===== src/rtl/sec_counter_60_if.sv =====
// -----------------------------------------------------------------------------
// sec_counter_60_if
// Bundles the control inputs and display/chain outputs of the seconds counter.
//   btn       : start/stop button level, synchronous to clk (master -> slave)
//   clr       : synchronous clear, active-high               (master -> slave)
//   ones      : seconds units digit, 0-9                     (slave -> master)
//   tens      : seconds tens digit, 0-5                      (slave -> master)
//   carry     : one-cycle pulse on 59 -> 00 wrap             (slave -> master)
//   running   : high while the counter is in RUN             (slave -> master)
//   state_dbg : raw FSM state for observation                (slave -> master)
// There is no valid/ready handshake: btn and clr are plain levels sampled on
// every rising clock edge, and every output is a registered level.
// -----------------------------------------------------------------------------
interface sec_counter_60_if;
    logic       btn;
    logic       clr;
    logic [3:0] ones;
    logic [2:0] tens;
    logic       carry;
    logic       running;
    logic [1:0] state_dbg;

    modport master (
        output btn,
        output clr,
        input  ones,
        input  tens,
        input  carry,
        input  running,
        input  state_dbg
    );

    modport slave (
        input  btn,
        input  clr,
        output ones,
        output tens,
        output carry,
        output running,
        output state_dbg
    );
endinterface


===== src/rtl/sec_counter_60.sv =====
// -----------------------------------------------------------------------------
// sec_counter_60
// Start/stop/pause seconds counter (00-59) with a CLK_DIV prescaler.
//   CLK_DIV : clk cycles per one-second step (2 .. 2^27)
//   clk     : system clock, rising edge
//   rst     : synchronous active-high reset, overrides everything
//   bus     : sec_counter_60_if.slave (btn, clr in; ones, tens, carry,
//             running, state_dbg out)
// A rising edge of btn cycles IDLE -> RUN -> PAUSE -> RUN ...; clr returns to
// IDLE at 00. All outputs come straight from flops.
// -----------------------------------------------------------------------------
module sec_counter_60 #(
    parameter int unsigned CLK_DIV = 100_000_000
) (
    input  logic            clk,
    input  logic            rst,
    sec_counter_60_if.slave bus
);
    typedef enum logic [1:0] {
        IDLE  = 2'd0,
        RUN   = 2'd1,
        PAUSE = 2'd2
    } state_t;

    localparam logic [26:0] PRESC_LAST = 27'(CLK_DIV - 1);

    state_t      state_q, state_d;
    logic        btn_d_q, btn_d_d;
    logic [26:0] presc_q, presc_d;
    logic [3:0]  ones_q, ones_d;
    logic [2:0]  tens_q, tens_d;
    logic        carry_q, carry_d;
    logic        running_q, running_d;

    logic btn_rise;
    logic tick;

    // btn_d_q holds last cycle's btn; it resets to 0 so a btn already high
    // right after reset still counts as a press.
    assign btn_d_d  = bus.btn;
    assign btn_rise = bus.btn & ~btn_d_q;
    assign tick     = (state_q == RUN) && (presc_q == PRESC_LAST);

    // ---------------- FSM: state register ----------------
    always_ff @(posedge clk) begin
        if (rst) begin
            state_q <= IDLE;
        end else begin
            state_q <= state_d;
        end
    end

    // ---------------- FSM: next state ----------------
    always_comb begin
        state_d = state_q;
        if (bus.clr) begin
            state_d = IDLE;
        end else if (btn_rise) begin
            case (state_q)
                IDLE:    state_d = RUN;
                RUN:     state_d = PAUSE;
                PAUSE:   state_d = RUN;
                default: state_d = IDLE;
            endcase
        end
    end

    // ---------------- FSM: outputs ----------------
    // running is decoded from the next state so it can be registered and
    // still line up with state_q.
    always_comb begin
        running_d = (state_d == RUN);
    end

    // ---------------- Datapath next values ----------------
    // A tick is evaluated on the current state, so a press that moves RUN to
    // PAUSE in the same cycle still counts the second that just elapsed.
    always_comb begin
        presc_d = presc_q;
        ones_d  = ones_q;
        tens_d  = tens_q;
        carry_d = 1'b0;
        if (bus.clr) begin
            presc_d = '0;
            ones_d  = '0;
            tens_d  = '0;
        end else begin
            case (state_q)
                RUN: begin
                    if (tick) begin
                        presc_d = '0;
                        if (ones_q == 4'd9) begin
                            ones_d = 4'd0;
                            if (tens_q == 3'd5) begin
                                tens_d  = 3'd0;
                                carry_d = 1'b1;
                            end else begin
                                tens_d = tens_q + 3'd1;
                            end
                        end else begin
                            ones_d = ones_q + 4'd1;
                        end
                    end else begin
                        presc_d = presc_q + 27'd1;
                    end
                end
                PAUSE: begin
                    // Partial second and digits are held.
                    presc_d = presc_q;
                end
                default: begin
                    presc_d = '0;
                end
            endcase
        end
    end

    // ---------------- Datapath registers ----------------
    always_ff @(posedge clk) begin
        if (rst) begin
            btn_d_q   <= 1'b0;
            presc_q   <= '0;
            ones_q    <= '0;
            tens_q    <= '0;
            carry_q   <= 1'b0;
            running_q <= 1'b0;
        end else begin
            btn_d_q   <= btn_d_d;
            presc_q   <= presc_d;
            ones_q    <= ones_d;
            tens_q    <= tens_d;
            carry_q   <= carry_d;
            running_q <= running_d;
        end
    end

    assign bus.ones      = ones_q;
    assign bus.tens      = tens_q;
    assign bus.carry     = carry_q;
    assign bus.running   = running_q;
    assign bus.state_dbg = state_q;

endmodule


===== src/flat_wrapper.sv =====
// flat-port wrapper written by rule: the top's interface ports become plain ports
module sec_counter_60_flat 
#(
    parameter int unsigned CLK_DIV = 100_000_000
)
  (clk, rst, bus_btn, bus_clr, bus_ones, bus_tens, bus_carry, bus_running, bus_state_dbg);
  sec_counter_60_if bus_i ();
  input  logic clk;
  input  logic rst;
  input wire logic [$bits(bus_i.btn)-1:0] bus_btn;
  input wire logic [$bits(bus_i.clr)-1:0] bus_clr;
  output wire logic [$bits(bus_i.ones)-1:0] bus_ones;
  output wire logic [$bits(bus_i.tens)-1:0] bus_tens;
  output wire logic [$bits(bus_i.carry)-1:0] bus_carry;
  output wire logic [$bits(bus_i.running)-1:0] bus_running;
  output wire logic [$bits(bus_i.state_dbg)-1:0] bus_state_dbg;
  assign bus_i.btn = bus_btn;
  assign bus_i.clr = bus_clr;
  assign bus_ones = bus_i.ones;
  assign bus_tens = bus_i.tens;
  assign bus_carry = bus_i.carry;
  assign bus_running = bus_i.running;
  assign bus_state_dbg = bus_i.state_dbg;
  sec_counter_60 #(.CLK_DIV(CLK_DIV)) u_core (.clk(clk), .rst(rst), .bus(bus_i));
endmodule

===== config.mk =====
export PLATFORM = asap7
export DESIGN_NAME = sec_counter_60_flat
export DESIGN_NICKNAME = d
export VERILOG_FILES = /design/src/rtl/sec_counter_60_if.sv /design/src/rtl/sec_counter_60.sv /design/src/flat_wrapper.sv
export SDC_FILE = /design/constraint.sdc
export NUM_CORES = 1
export LEC_CHECK = 0
export BUFFER_PORTS_ARGS = -buffer_cell BUFx2_ASAP7_75t_R
export CORE_AREA = 1 1 11.3 11.5
export CORNER = BC
export CTS_CLUSTER_DIAMETER = 5
export DETAILED_ROUTE_END_ITERATION = 6
export DIE_AREA = 0 0 12.3 12.5
export MAX_ROUTING_LAYER = M5
export PLACE_DENSITY = 0.64
export SYNTH_ARGS = -nofsm -noshare
export SYNTH_HDL_FRONTEND = slang
export SYNTH_SLANG_ARGS = --single-unit

===== constraint.sdc =====
# times in ps, capacitances in fF
create_clock -name clk -period 230 [get_ports clk]
set_input_delay 11.5 -clock clk [delete_from_list [all_inputs] [get_ports clk]]
set_output_delay 11.5 -clock clk [all_outputs]
set_load 3 [all_outputs]

# After elaboration in Yosys (flattened, before gate mapping)
# Cells that the tools add are included.
dict set report op_classes {
  n_reduce_logical 7
  n_bitwise 5
  n_mux 8
  eq_ne 6
  add_sub_neg 3
}
# cell n
set op_table {}
lappend op_table {{27-bit one-hot mux with 2 select lines} 1}
lappend op_table {{27-bit by 1-bit adder with 27-bit output (second input constant)} 1}
lappend op_table {{27-bit equality test (second input constant)} 1}
lappend op_table {{27-bit 2-to-1 mux} 1}
lappend op_table {{5-bit OR reduction} 1}
lappend op_table {{4-bit by 1-bit adder with 4-bit output (second input constant)} 1}
lappend op_table {{2-bit by 1-bit equality test with 1-bit output (second input constant)} 2}
lappend op_table {{4-bit equality test (second input constant)} 1}
lappend op_table {{2-bit 2-to-1 mux} 2}
lappend op_table {{4-bit 2-to-1 mux} 1}
lappend op_table {{1-bit NOT} 4}
lappend op_table {{2-bit one-hot mux with 2 select lines} 1}
lappend op_table {{2-bit OR reduction} 2}
lappend op_table {{3-bit by 1-bit adder with 3-bit output (second input constant)} 1}
lappend op_table {{3-bit equality test (second input constant)} 1}
lappend op_table {{3-bit 2-to-1 mux} 1}
lappend op_table {{3-bit AND reduction} 1}
lappend op_table {{2-bit equality test (second input constant)} 1}
lappend op_table {{2-bit zero test} 1}
lappend op_table {{2-bit AND reduction} 1}
lappend op_table {{1-bit AND} 1}
lappend op_table {{1-bit logical AND} 1}
lappend op_table {{1-bit 2-to-1 mux} 1}
dict set report totals {
  regBits 39
  inputBits 4
  word_cells 36
  output_inout_bits 11
}

# Depth between registers and ports, before layout
# Gate-level depths: netlist (run 1).
dict set report logic_depth {
  ltp_word 6
  ltp_mapped 9
  depth_no_buf 5
}

# Least setup slack after synthesis (run 1)
# OpenSTA, ideal clock, no wires.
dict set report synth_path {
  kind {register to register}
  from {reg u_core.presc_q[1]}
  to {reg u_core.tens_q[2] (netlist: u_core.bus.tens[2])}
  arrival_ps 215.4
  setup_slack_ps 0.4
  stages_incl_launch_ff 9
  setup_ps 14.2
  synth_period_minus_slack_ps 229.6
  t_required_ps 215.8
  path_buffers 3
  cell_sequence {DFFHQNx1 -> OR4x1 -> BUFx6f -> OR3x1 -> OR5x1 -> BUFx6f -> BUFx12f -> OR4x1 -> AOI21x1}
}
dict set report synth_between {
  elab_chain_cells 3
}
# item line_no
set synth_rtl {}
lappend synth_rtl {{start: declaration} sec_counter_60.sv:29} ;# logic [26:0] presc_q, presc_d;
lappend synth_rtl {{start signal: assignment} sec_counter_60.sv:129} ;# presc_q <= presc_d;
lappend synth_rtl {{27-bit equality test} sec_counter_60.sv:42} ;# assign tick = (state_q == RUN) && (presc_q == PRESC_LAST);
lappend synth_rtl {{1-bit logical AND} sec_counter_60.sv:42}
lappend synth_rtl {{3-bit AND reduction (no source line)} n/a}
lappend synth_rtl {{end signal: assignment} sec_counter_60.sv:131} ;# tens_q <= tens_d;
lappend synth_rtl {{end: declaration} sec_counter_60.sv:31} ;# logic [2:0] tens_q, tens_d;
# Every way passes these cells.
# A chain may end at the register's enable or synchronous reset.

# Final worst setup path (run 1)
dict set report layout_path {
  from {reg u_core.presc_q[17]}
  to {reg u_core.presc_q[25]}
}
dict set report layout_between {
  elab_chain_cells 4
  elab_cells_between_ends 5
  cone_classes {add/sub: 1; eq/ne: 1; mux: 2; reduce/logical: 1}
}
# item line_no
set layout_rtl {}
lappend layout_rtl {{branches (longest 2 deep; another with 27-bit by 1-bit adder with 27-bit output)} n/a}
lappend layout_rtl {{27-bit 2-to-1 mux (*)} sec_counter_60.sv:90} ;# if (tick) begin
lappend layout_rtl {{27-bit one-hot mux with 2 select lines (*)} sec_counter_60.sv:88} ;# case (state_q)
# Mark *: on every way between the ends.

==> impl_metrics.json, run 1 <==
{
  "p_per_area_nw_per_um2": 10300,
  "cts_root_buf": "BUFx2",
  "cts_max_path_buffers": 2,
  "ir_worst_vdd_v": 0.00288,
  "ys_warn_count": 1,
  "syn_nets": 299,
  "worstPathRequired_ps": 260,
  "tns_ps": 0,
  "placed_cell_area_um2": 40.0,
  "cts.sinks": 39,
  "route.detailed.drc": 0,
  "m3_length_um": 387,
  "layout_common_cells": "DFFHQNx1, INVx1, BUFx3, BUFx2, AND2x2",
  "postLayoutCoreUtil": 0.389,
  "place_inst": 392,
  "path_common_cell": "OR5x1",
  "num-fill-cells": 526,
  "cts_made_buffers": 5,
  "fin_cells": 404,
  "antenna_cells": 0,
  "cp_slowest_stage_delay_ps": 53,
  "rsz0062_at_grt": "no",
  "synth-seq-area-share": 0.314,
  "drt_iter0_markers": 116,
  "status": "complete, no violations",
  "grt_pass1_vias": 2637,
  "rows": 38,
  "slowest_stage": "DFFHQNx1",
  "synth.avg_cell_area_um2": 0.123,
  "synth_top_flop_cell": "DFFHQNx1",
  "start_kind": "flop",
  "cts_tree": "done",
  "layout_commonest_cell": "DFFHQNx1",
  "place_congestion": 0.640,
  "tightestPinTransition_ps": 78.6,
  "cts_setup_buffers": 0,
  "layout.nets": 331,
  "vias": 2913,
  "synth_cell_types": 34,
  "grt_use_total": 0.0828,
  "async_flop_share": 0,
  "via_per_inst": 7.21,
  "p_leak_nw": 26.7,
  "drive_gt1_frac": 0.341,
  "portBuffers": 14,
  "grt_pass1_wl_mm": 1.26,
  "path_class": "reg2reg",
  "fmax_mhz": 4500,
  "fp.dieArea_um2": 154,
  "wl_per_cell_um": 1.92,
  "finalCritPeriodShare": 0.967,
  "fin_worst_skew_ps": 3.79,
  "clock_latency_ps": 41,
  "finalPower_uw": 420,
  "min_path_type": "in2reg",
  "post_cts_resized": 0,
  "dr_wl_m4_um": 56,
  "finalMaxSlewViolations": 0,
  "postSynthCellCount": 295,
  "ios": 15,
  "core-area_um2": 105,
  "hold_viol_final": 0,
  "arrival_ps": 252,
  "critPathMaxFanout": 6,
  "routed_wl_um": 775,
  "highest-signal-layer": "M5",
  "first_pass_iters": 4,
  "htree_num_levels": 2,
  "crit_chain": "OR5x1 -> OR5x1 -> OR4x1 -> OR5x1 -> AOI21x1",
  "end_kind": "flop",
  "worst_slew_margin_rel": 0.754,
  "synth-seq-cells": 39,
  "drv_cap": 0,
  "syn_area_um2": 36.2,
  "start_util": 0.344,
  "grt_overflow": 0,
  "die_h_um": 12.5,
  "dp.final_hpwl_um": 554,
  "setup_violations": 0,
  "ant_nets": 0,
  "dieWidth_um": 12.3,
  "clkTransAtPathRegs_ps": 29,
  "period_needed_ps": 222,
  "grt_max_degree": 28,
  "wl_m2_um": 312,
  "final_cell_area_um2": 40.9,
  "area_growth_pct": 13.0
}
cells in the mapped netlist (6+ instances only):
master     n  area, um^2
AND5x1    12        1.40
AND3x1    14        1.22
XNOR2x2    6       0.962
NOR2x1    14        1.22
AO32x1     6       0.700
AND4x1    12        1.22
AO21x1     6       0.525
NAND2x1   11       0.962
OR5x1     10        1.17
OA21x2     8       0.816
BUFx2     15        1.09
OA211x2   10        1.17
OR3x1     20        1.75
OR4x1     16        1.63
DFFHQNx1  39        11.4
OR2x2      8       0.700
NOR3x1     7        1.12
AND2x2    21        1.84
INVx1     33        1.44
worst max-delay path: cells and delay by family, from the launching register on:
kind / cells / cell delay (ps)
simple gates: 4 / 147
flops: 1 / 53
compound gates: 1 / 10
layer usage:
| metal | global-route usage | vias up |
|---|---|---|
| M5 | 0.0146 | 0 |
| M2 | 0.147 | 1565 |
| M7 | - | - |
| M3 | 0.131 | 178 |
| M6 | - | 0 |
| M1 | - | 1145 |
| M4 | 0.0136 | 25 |
cell type report:
| cell class | instances | area (um^2) | share of cell area |
|---|---|---|---|
| flip-flops and latches | 39 | 11.4 | 0.278 |
| well taps | 76 | 2.22 | 0.0542 |
| clock inverters | 2 | 0.146 | 0.00356 |
| clock buffers | 6 | 0.437 | 0.0107 |
| inverters | 34 | 1.50 | 0.0367 |
| multi-input cells | 200 | 21.3 | 0.520 |
| repair buffers | 47 | 3.97 | 0.0969 |
path summary, 6_finish.rpt:
path,slack (ps),startpoint,cells past startpoint,end
setup / recovery,8,u_core.presc_q[17],5,u_core.presc_q[25]
hold / removal,3,bus_clr,3,u_core.presc_q[3]
setup reg to reg,8,u_core.presc_q[17],5,u_core.presc_q[25]
hold reg to reg,44,u_core.bus.tens[1],1,u_core.bus.carry
repair_timing:
action / in CTS / in global routing
endpoints found under the setup margin: 0 / 0
hold buffers: 4 / 0
endpoints found under the hold margin: 2 / 0
kinds of logic after synthesis:
group	synth area share
DFF	0.314
xor gates and xnor gates	0.0266
and+or+nand+nor	0.405
AOI/OAI and AO/OA	0.156
buffers and inverters	0.0983
stage by stage:
step / setup WS [ps] / hold WS, ps
6_report: 7.65 / 2.96
5_1_grt: 3.74 / 3.12
4_1_cts: 9.52 / 4.25
3_5_place_dp: 10.6 / 30.0
3_3_place_gp: 12.8 / 29.8
2_1_floorplan: 0.427 / 14.4
registers in the layout, summed over array words and instances (netlist names):
signal,cells
u_core.presc_q,27
u_core.bus.ones,4
u_core.bus.tens,3
u_core.bus.state_dbg,2
u_core.btn_d_q,1
u_core.bus.carry,1
u_core.bus.running,1
where the power goes:
part / leakage (nW) / total (mW) / internal [mW] / switching, mW
logic: 19.9 / 0.0319 / 0.0119 / 0.0199
registers: 6.43 / 0.256 / 0.255 / 0.000688
clock network: 0.359 / 0.132 / 0.0400 / 0.0923
Note: power is estimated with default switching activity, not from simulation.
==> run 2, diff against run 1 <==
--- a/config.mk
+++ b/config.mk
@@ -7,4 +7,5 @@
 export LEC_CHECK = 0
+export ABC_AREA = 1
 export BUFFER_PORTS_ARGS = -buffer_cell BUFx2_ASAP7_75t_R
-export CORE_AREA = 1 1 11.3 11.5
+export CORE_AREA = 1 1 11.8 12
 export CORNER = BC
@@ -12,5 +13,5 @@
 export DETAILED_ROUTE_END_ITERATION = 6
-export DIE_AREA = 0 0 12.3 12.5
+export DIE_AREA = 0 0 12.8 13
 export MAX_ROUTING_LAYER = M5
-export PLACE_DENSITY = 0.64
+export PLACE_DENSITY = 0.63
 export SYNTH_ARGS = -nofsm -noshare
==> constraint.sdc (replaced) <==
# times in ps, capacitances in fF
create_clock -name clk -period 230 [get_ports clk]
set_input_delay 23 -clock clk [delete_from_list [all_inputs] [get_ports clk]]
set_output_delay 23 -clock clk [all_outputs]
set_load 3 [all_outputs]
==> impl_metrics.json, run 2 <==
{
  "yosysTopAreaCell": "DFFHQNx1",
  "worst_slew_margin_rel": 0.802,
  "syn_area_um2": 39.4,
  "num-fill-cells": 574,
  "ant_nets": 0,
  "grt_pass1_vias": 2642,
  "path_class": "reg2reg",
  "async_flop_share": 0,
  "period_needed_ps": 211,
  "tightestPinTransition_ps": 63.4,
  "worstPathRequired_ps": 261,
  "ios": 15,
  "final-seq-area_um2": 11.4,
  "cts_root_buf": "BUFx4",
  "clock_latency_ps": 44,
  "rows": 40,
  "portBuffers": 14,
  "synth-seq-cells": 39,
  "layout_common_cells": "NAND2x1, NOR2x1, INVx1, DFFHQNx1, AOI21x1",
  "hold_viol_final": 0,
  "finalCritPeriodShare": 0.916,
  "setup_violations": 0,
  "cts_max_path_buffers": 2,
  "area_growth_pct": 13.3,
  "largest_register_ffs": 27,
  "clkTransAtPathRegs_ps": 22,
  "tns_ps": 0,
  "cts_tree": "done",
  "synth-seq-area-share": 0.288,
  "layout_commonest_cell": "NAND2x1",
  "synth.avg_cell_area_um2": 0.116,
  "syn_nets": 345,
  "dp.final_hpwl_um": 567,
  "p_leak_nw": 25.4,
  "yosysMostFrequentCell": "NAND2x1",
  "yosysTopAreaCellShare": 0.288,
  "via_per_inst": 5.89,
  "first_pass_iters": 2,
  "place_congestion": 0.586,
  "route.detailed.drc": 0,
  "routed_wl_um": 721,
  "dieWidth_um": 12.8,
  "arrival_ps": 241,
  "synth_cell_types": 29,
  "end_kind": "flop",
  "finalMaxSlewViolations": 0,
  "largest-register": "u_core.presc_q",
  "reg2reg_to": "u_core.presc_q[22]",
  "min_path_type": "in2reg",
  "reg2reg_depth": 9,
  "ir_worst_vdd_v": 0.00362,
  "die_h_um": 13,
  "drive_gt1_frac": 0.190,
  "fmax_mhz": 4750,
  "rsz0062_at_grt": "no",
  "synth_common_cells": "NAND2x1, NOR2x1, INVx1, DFFHQNx1, AOI21x1",
  "postSynthCellCount": 341,
  "start_util": 0.340,
  "synth_top_flop_cell": "DFFHQNx1",
  "status": "complete, no violations",
  "r2r-start": "u_core.presc_q[1]",
  "cts.sinks": 39,
  "core-area_um2": 116,
  "finalPower_uw": 564,
  "reg2reg_slack_ps": 19,
  "fp.dieArea_um2": 166,
  "fin_worst_skew_ps": 3.35,
  "p_per_area_nw_per_um2": 12600,
  "startpoint": "u_core.presc_q[1]",
  "grt_overflow": 0,
  "crit_end": "u_core.presc_q[22]",
  "layout.nets": 371,
  "vias": 2640,
  "antenna_cells": 0,
  "grt_max_degree": 19,
  "grt_pass1_wl_mm": 1.21,
  "cts_made_buffers": 5,
  "critPathMaxFanout": 8,
  "start_kind": "flop",
  "synth_area_leaders": "DFFHQNx1, NAND2x1, NOR2x1",
  "wl_per_cell_um": 1.61,
  "htree_num_levels": 2,
  "grt_use_total": 0.0720,
  "ys_warn_count": 1,
  "drt_iter0_markers": 19,
  "drv_cap": 0,
  "multi_input_area_um2": 25.0
}
-- run 2: worst min path at each step --
stage / start / end / depth (start not counted)
2_1_floorplan: rst / u_core.btn_d_q / 1
3_3_place_gp: bus_btn / u_core.btn_d_q / 3
3_5_place_dp: rst / u_core.btn_d_q / 2
4_1_cts: bus_clr / u_core.bus.carry / 3
5_1_grt: bus_clr / u_core.bus.carry / 3
6_report: bus_clr / u_core.bus.carry / 3
-- run 2: logic make-up after synthesis --
group                  share of synthesized area
buffers and inverters                     0.0773
flip-flops                                 0.288
AO/OA/AOI/OAI                              0.208
XOR/XNOR                                  0.0248
AND/OR/NAND/NOR                            0.402
-- run 2: metal layers --
layer / GRT usage / vias up / wire [um] / share of wire
M1: - / 1129 / - / -
M2: 0.122 / 1440 / 306 / 0.42
M3: 0.123 / 62 / 379 / 0.53
M4: 0.0124 / 9 / 27 / 0.037
M5: 0.00728 / 0 / 7 / 0.0097
M6: - / 0 / 0 / 0
M7: - / - / 0 / 0
-- run 2: cell type report --
cell class                 count  area share
clock buffer                   7      0.0310
clock inverter                 1     0.00261
inverter                      50      0.0512
multi-input combinational    243       0.560
sequential                    39       0.254
tap                           80      0.0522
timing repair buffer          28      0.0489
-- run 2: critical path, stage by stage (launching register included) --
cell and delay (ps):
DFFHQNx1 52, NOR2x2 18, NAND2x2 20, NOR2x2 24, INVx4 11, NOR2x2 11
AOI21x1 17, BUFx3 22, OAI21x1 10, AOI21x1 9
-- run 2: stage by stage --
step / hold WS, ps / instance area (um^2) / setup slack [ps] / std cells / util
after floorplan: 19.3 / 39.4 / 34.5 / 341 / -
after global placement: 37.0 / 42.9 / 26.0 / 436 / 0.370
after detailed placement: 37.0 / 42.9 / 23.3 / 436 / 0.370
after CTS: 3.23 / 44.7 / 20.5 / 448 / 0.385
after global routing: 2.76 / 44.7 / 10.3 / 448 / 0.385
final: 2.79 / 44.7 / 19.4 / 448 / 0.385
-- run 2: timing repair --
item,4_1_cts,5_1_grt
endpoints found under the hold margin,3,0
hold buffers,4,0
setup buffers,0,0
gates resized for setup,0,0
-- run 2: report_power, final --
group / internal, mW / leakage [nW] / switching (mW)
Clock: 0.172 / 1.39 / 0.106
Sequential: 0.255 / 6.43 / 0.00116
Combinational: 0.0102 / 17.6 / 0.0201
Total: 0.437 / 25.4 / 0.127
==> run 3, diff against run 2 <==
- CORE_AREA: 1 1 11.8 12 -> 1 1 10 10.2
- DIE_AREA: 0 0 12.8 13 -> 0 0 11 11.2
- PLACE_DENSITY: 0.63 -> 0.81
==> impl_metrics.json, run 3 (same netlist as run 2, synthesis figures left out) <==
{
  "status": "complete, no violations",
  "ant_nets": 0,
  "ir_worst_vdd_v": 0.00306,
  "startpoint": "u_core.presc_q[1]",
  "dp.final_hpwl_um": 536,
  "cts_made_buffers": 5,
  "worst_slew_margin_rel": 0.822,
  "min_path_type": "in2reg",
  "final-seq-area_um2": 11.4,
  "cts_setup_buffers": 0,
  "wl_per_cell_um": 1.57,
  "portBuffers": 14,
  "cts_tree": "done",
  "routed_wl_um": 680,
  "r2r-start": "u_core.presc_q[1]",
  "postLayoutCoreUtil": 0.542,
  "clock_latency_ps": 40,
  "grt_overflow": 0,
  "grt_max_degree": 19,
  "whs_ps": 1.15,
  "via_per_inst": 6.20,
  "tightestPinTransition_ps": 57.0,
  "tns_ps": 0,
  "first_pass_iters": 4,
  "start_util": 0.494,
  "ios": 15,
  "reg2reg_to": "u_core.presc_q[8]",
  "num-fill-cells": 417,
  "path_class": "reg2reg",
  "end_kind": "flop",
  "fin_ws_ps": 16.1,
  "rows": 33,
  "cts_max_path_buffers": 2,
  "largest-register": "u_core.presc_q",
  "drive_gt1_frac": 0.186,
  "dieWidth_um": 11,
  "hp-start": "bus_btn",
  "hold_path_end": "u_core.bus.state_dbg[0]",
  "drt_iter0_markers": 38,
  "area_growth_pct": 9.76,
  "multi_input_area_um2": 25.0,
  "cts_root_buf": "BUFx2",
  "p_leak_nw": 24.4,
  "clkTransAtPathRegs_ps": 29,
  "drv_cap": 0,
  "fp.dieArea_um2": 123,
  "reg2reg_depth": 9,
  "start_kind": "flop",
  "core-area_um2": 79.9,
  "grt_use_total": 0.0916,
  "layout_common_cells": "NAND2x1, NOR2x1, INVx1, DFFHQNx1, AOI21x1",
  "vias": 2679,
  "finalMaxSlewViolations": 0,
  "htree_num_levels": 2,
  "hold_viol_final": 0,
  "period_needed_ps": 214,
  "grt_pass1_wl_mm": 1.13,
  "setup_violations": 0,
  "largest_register_ffs": 27,
  "layout.nets": 369,
  "antenna_cells": 0,
  "fin_worst_skew_ps": 3.97,
  "die_h_um": 11.2,
  "p_per_area_nw_per_um2": 9590,
  "cts.sinks": 39,
  "place_congestion": 0.600,
  "fmax_mhz": 4680,
  "grt_pass1_vias": 2632,
  "worstPathRequired_ps": 260,
  "reg2reg_slack_ps": 16,
  "min_path_cells": 3,
  "rsz0062_at_grt": "no",
  "layout_commonest_cell": "NAND2x1",
  "finalCritPeriodShare": 0.930,
  "arrival_ps": 244,
  "route.detailed.drc": 0,
  "critPathMaxFanout": 9,
  "dp_slack_ps": 20.3
}
## run 3: cell count changes in the layout (fill, tap and decap cells not counted), sizes merged
cell and delta:
INV +1, BUF -3
## run 3: where the power goes
group / switching, mW / leakage [nW] / total, mW / internal (mW)
registers: 0.00112 / 6.43 / 0.256 / 0.255
clock network: 0.0892 / 0.359 / 0.129 / 0.0399
logic: 0.0198 / 17.6 / 0.0298 / 0.0100
## run 3: worst max path at each step
stage	endpoint
finish	u_core.presc_q[8]
floorplan	u_core.presc_q[15]
global route	u_core.presc_q[16]
detailed placement	u_core.presc_q[15]
global placement	u_core.presc_q[15]
CTS	u_core.presc_q[8]
## run 3: metal layers
metal  routed length [um]  track usage  vias to the layer above  share of wire
M7                      0            -                        -              0
M6                      0            -                        0              0
M5                     12       0.0182                        0          0.018
M4                     50       0.0182                       15          0.074
M3                    339        0.145                       99           0.50
M2                    277        0.159                     1439           0.41
M1                      -            -                     1126              -
## run 3: metrics by stage
step           total power [mW]  cells  area (um^2)
6_report                  0.415    432         43.3
5_1_grt                   0.425    432         43.3
4_1_cts                   0.416    432         43.3
3_5_place_dp              0.296    422         42.6
3_3_place_gp              0.296    422         42.6
2_1_floorplan             0.289    341         39.4
## run 3: timing repair
item,CTS,global route
gates resized for setup,0,0
hold buffers,2,0
hold endpoints to repair,2,0
setup endpoints to repair,0,0
## run 3: critical path, stage by stage, from the launching register on
cell and delay (ps):
DFFHQNx1 53, NOR2x2 18, NAND2x2 20, NOR2x2 23, INVx4 11, NOR2x2 11
AOI21x1 13, BUFx6f 20, OAI21x1 17, NOR2x1 11
## run 3: area by class of cell
cell class | instances | area share
clock buffer | 6 | 0.0101
clock inverter | 2 | 0.00337
inverter | 50 | 0.0529
multi-input combinational | 243 | 0.578
sequential | 39 | 0.263
tap | 66 | 0.0445
timing repair buffer | 26 | 0.0485
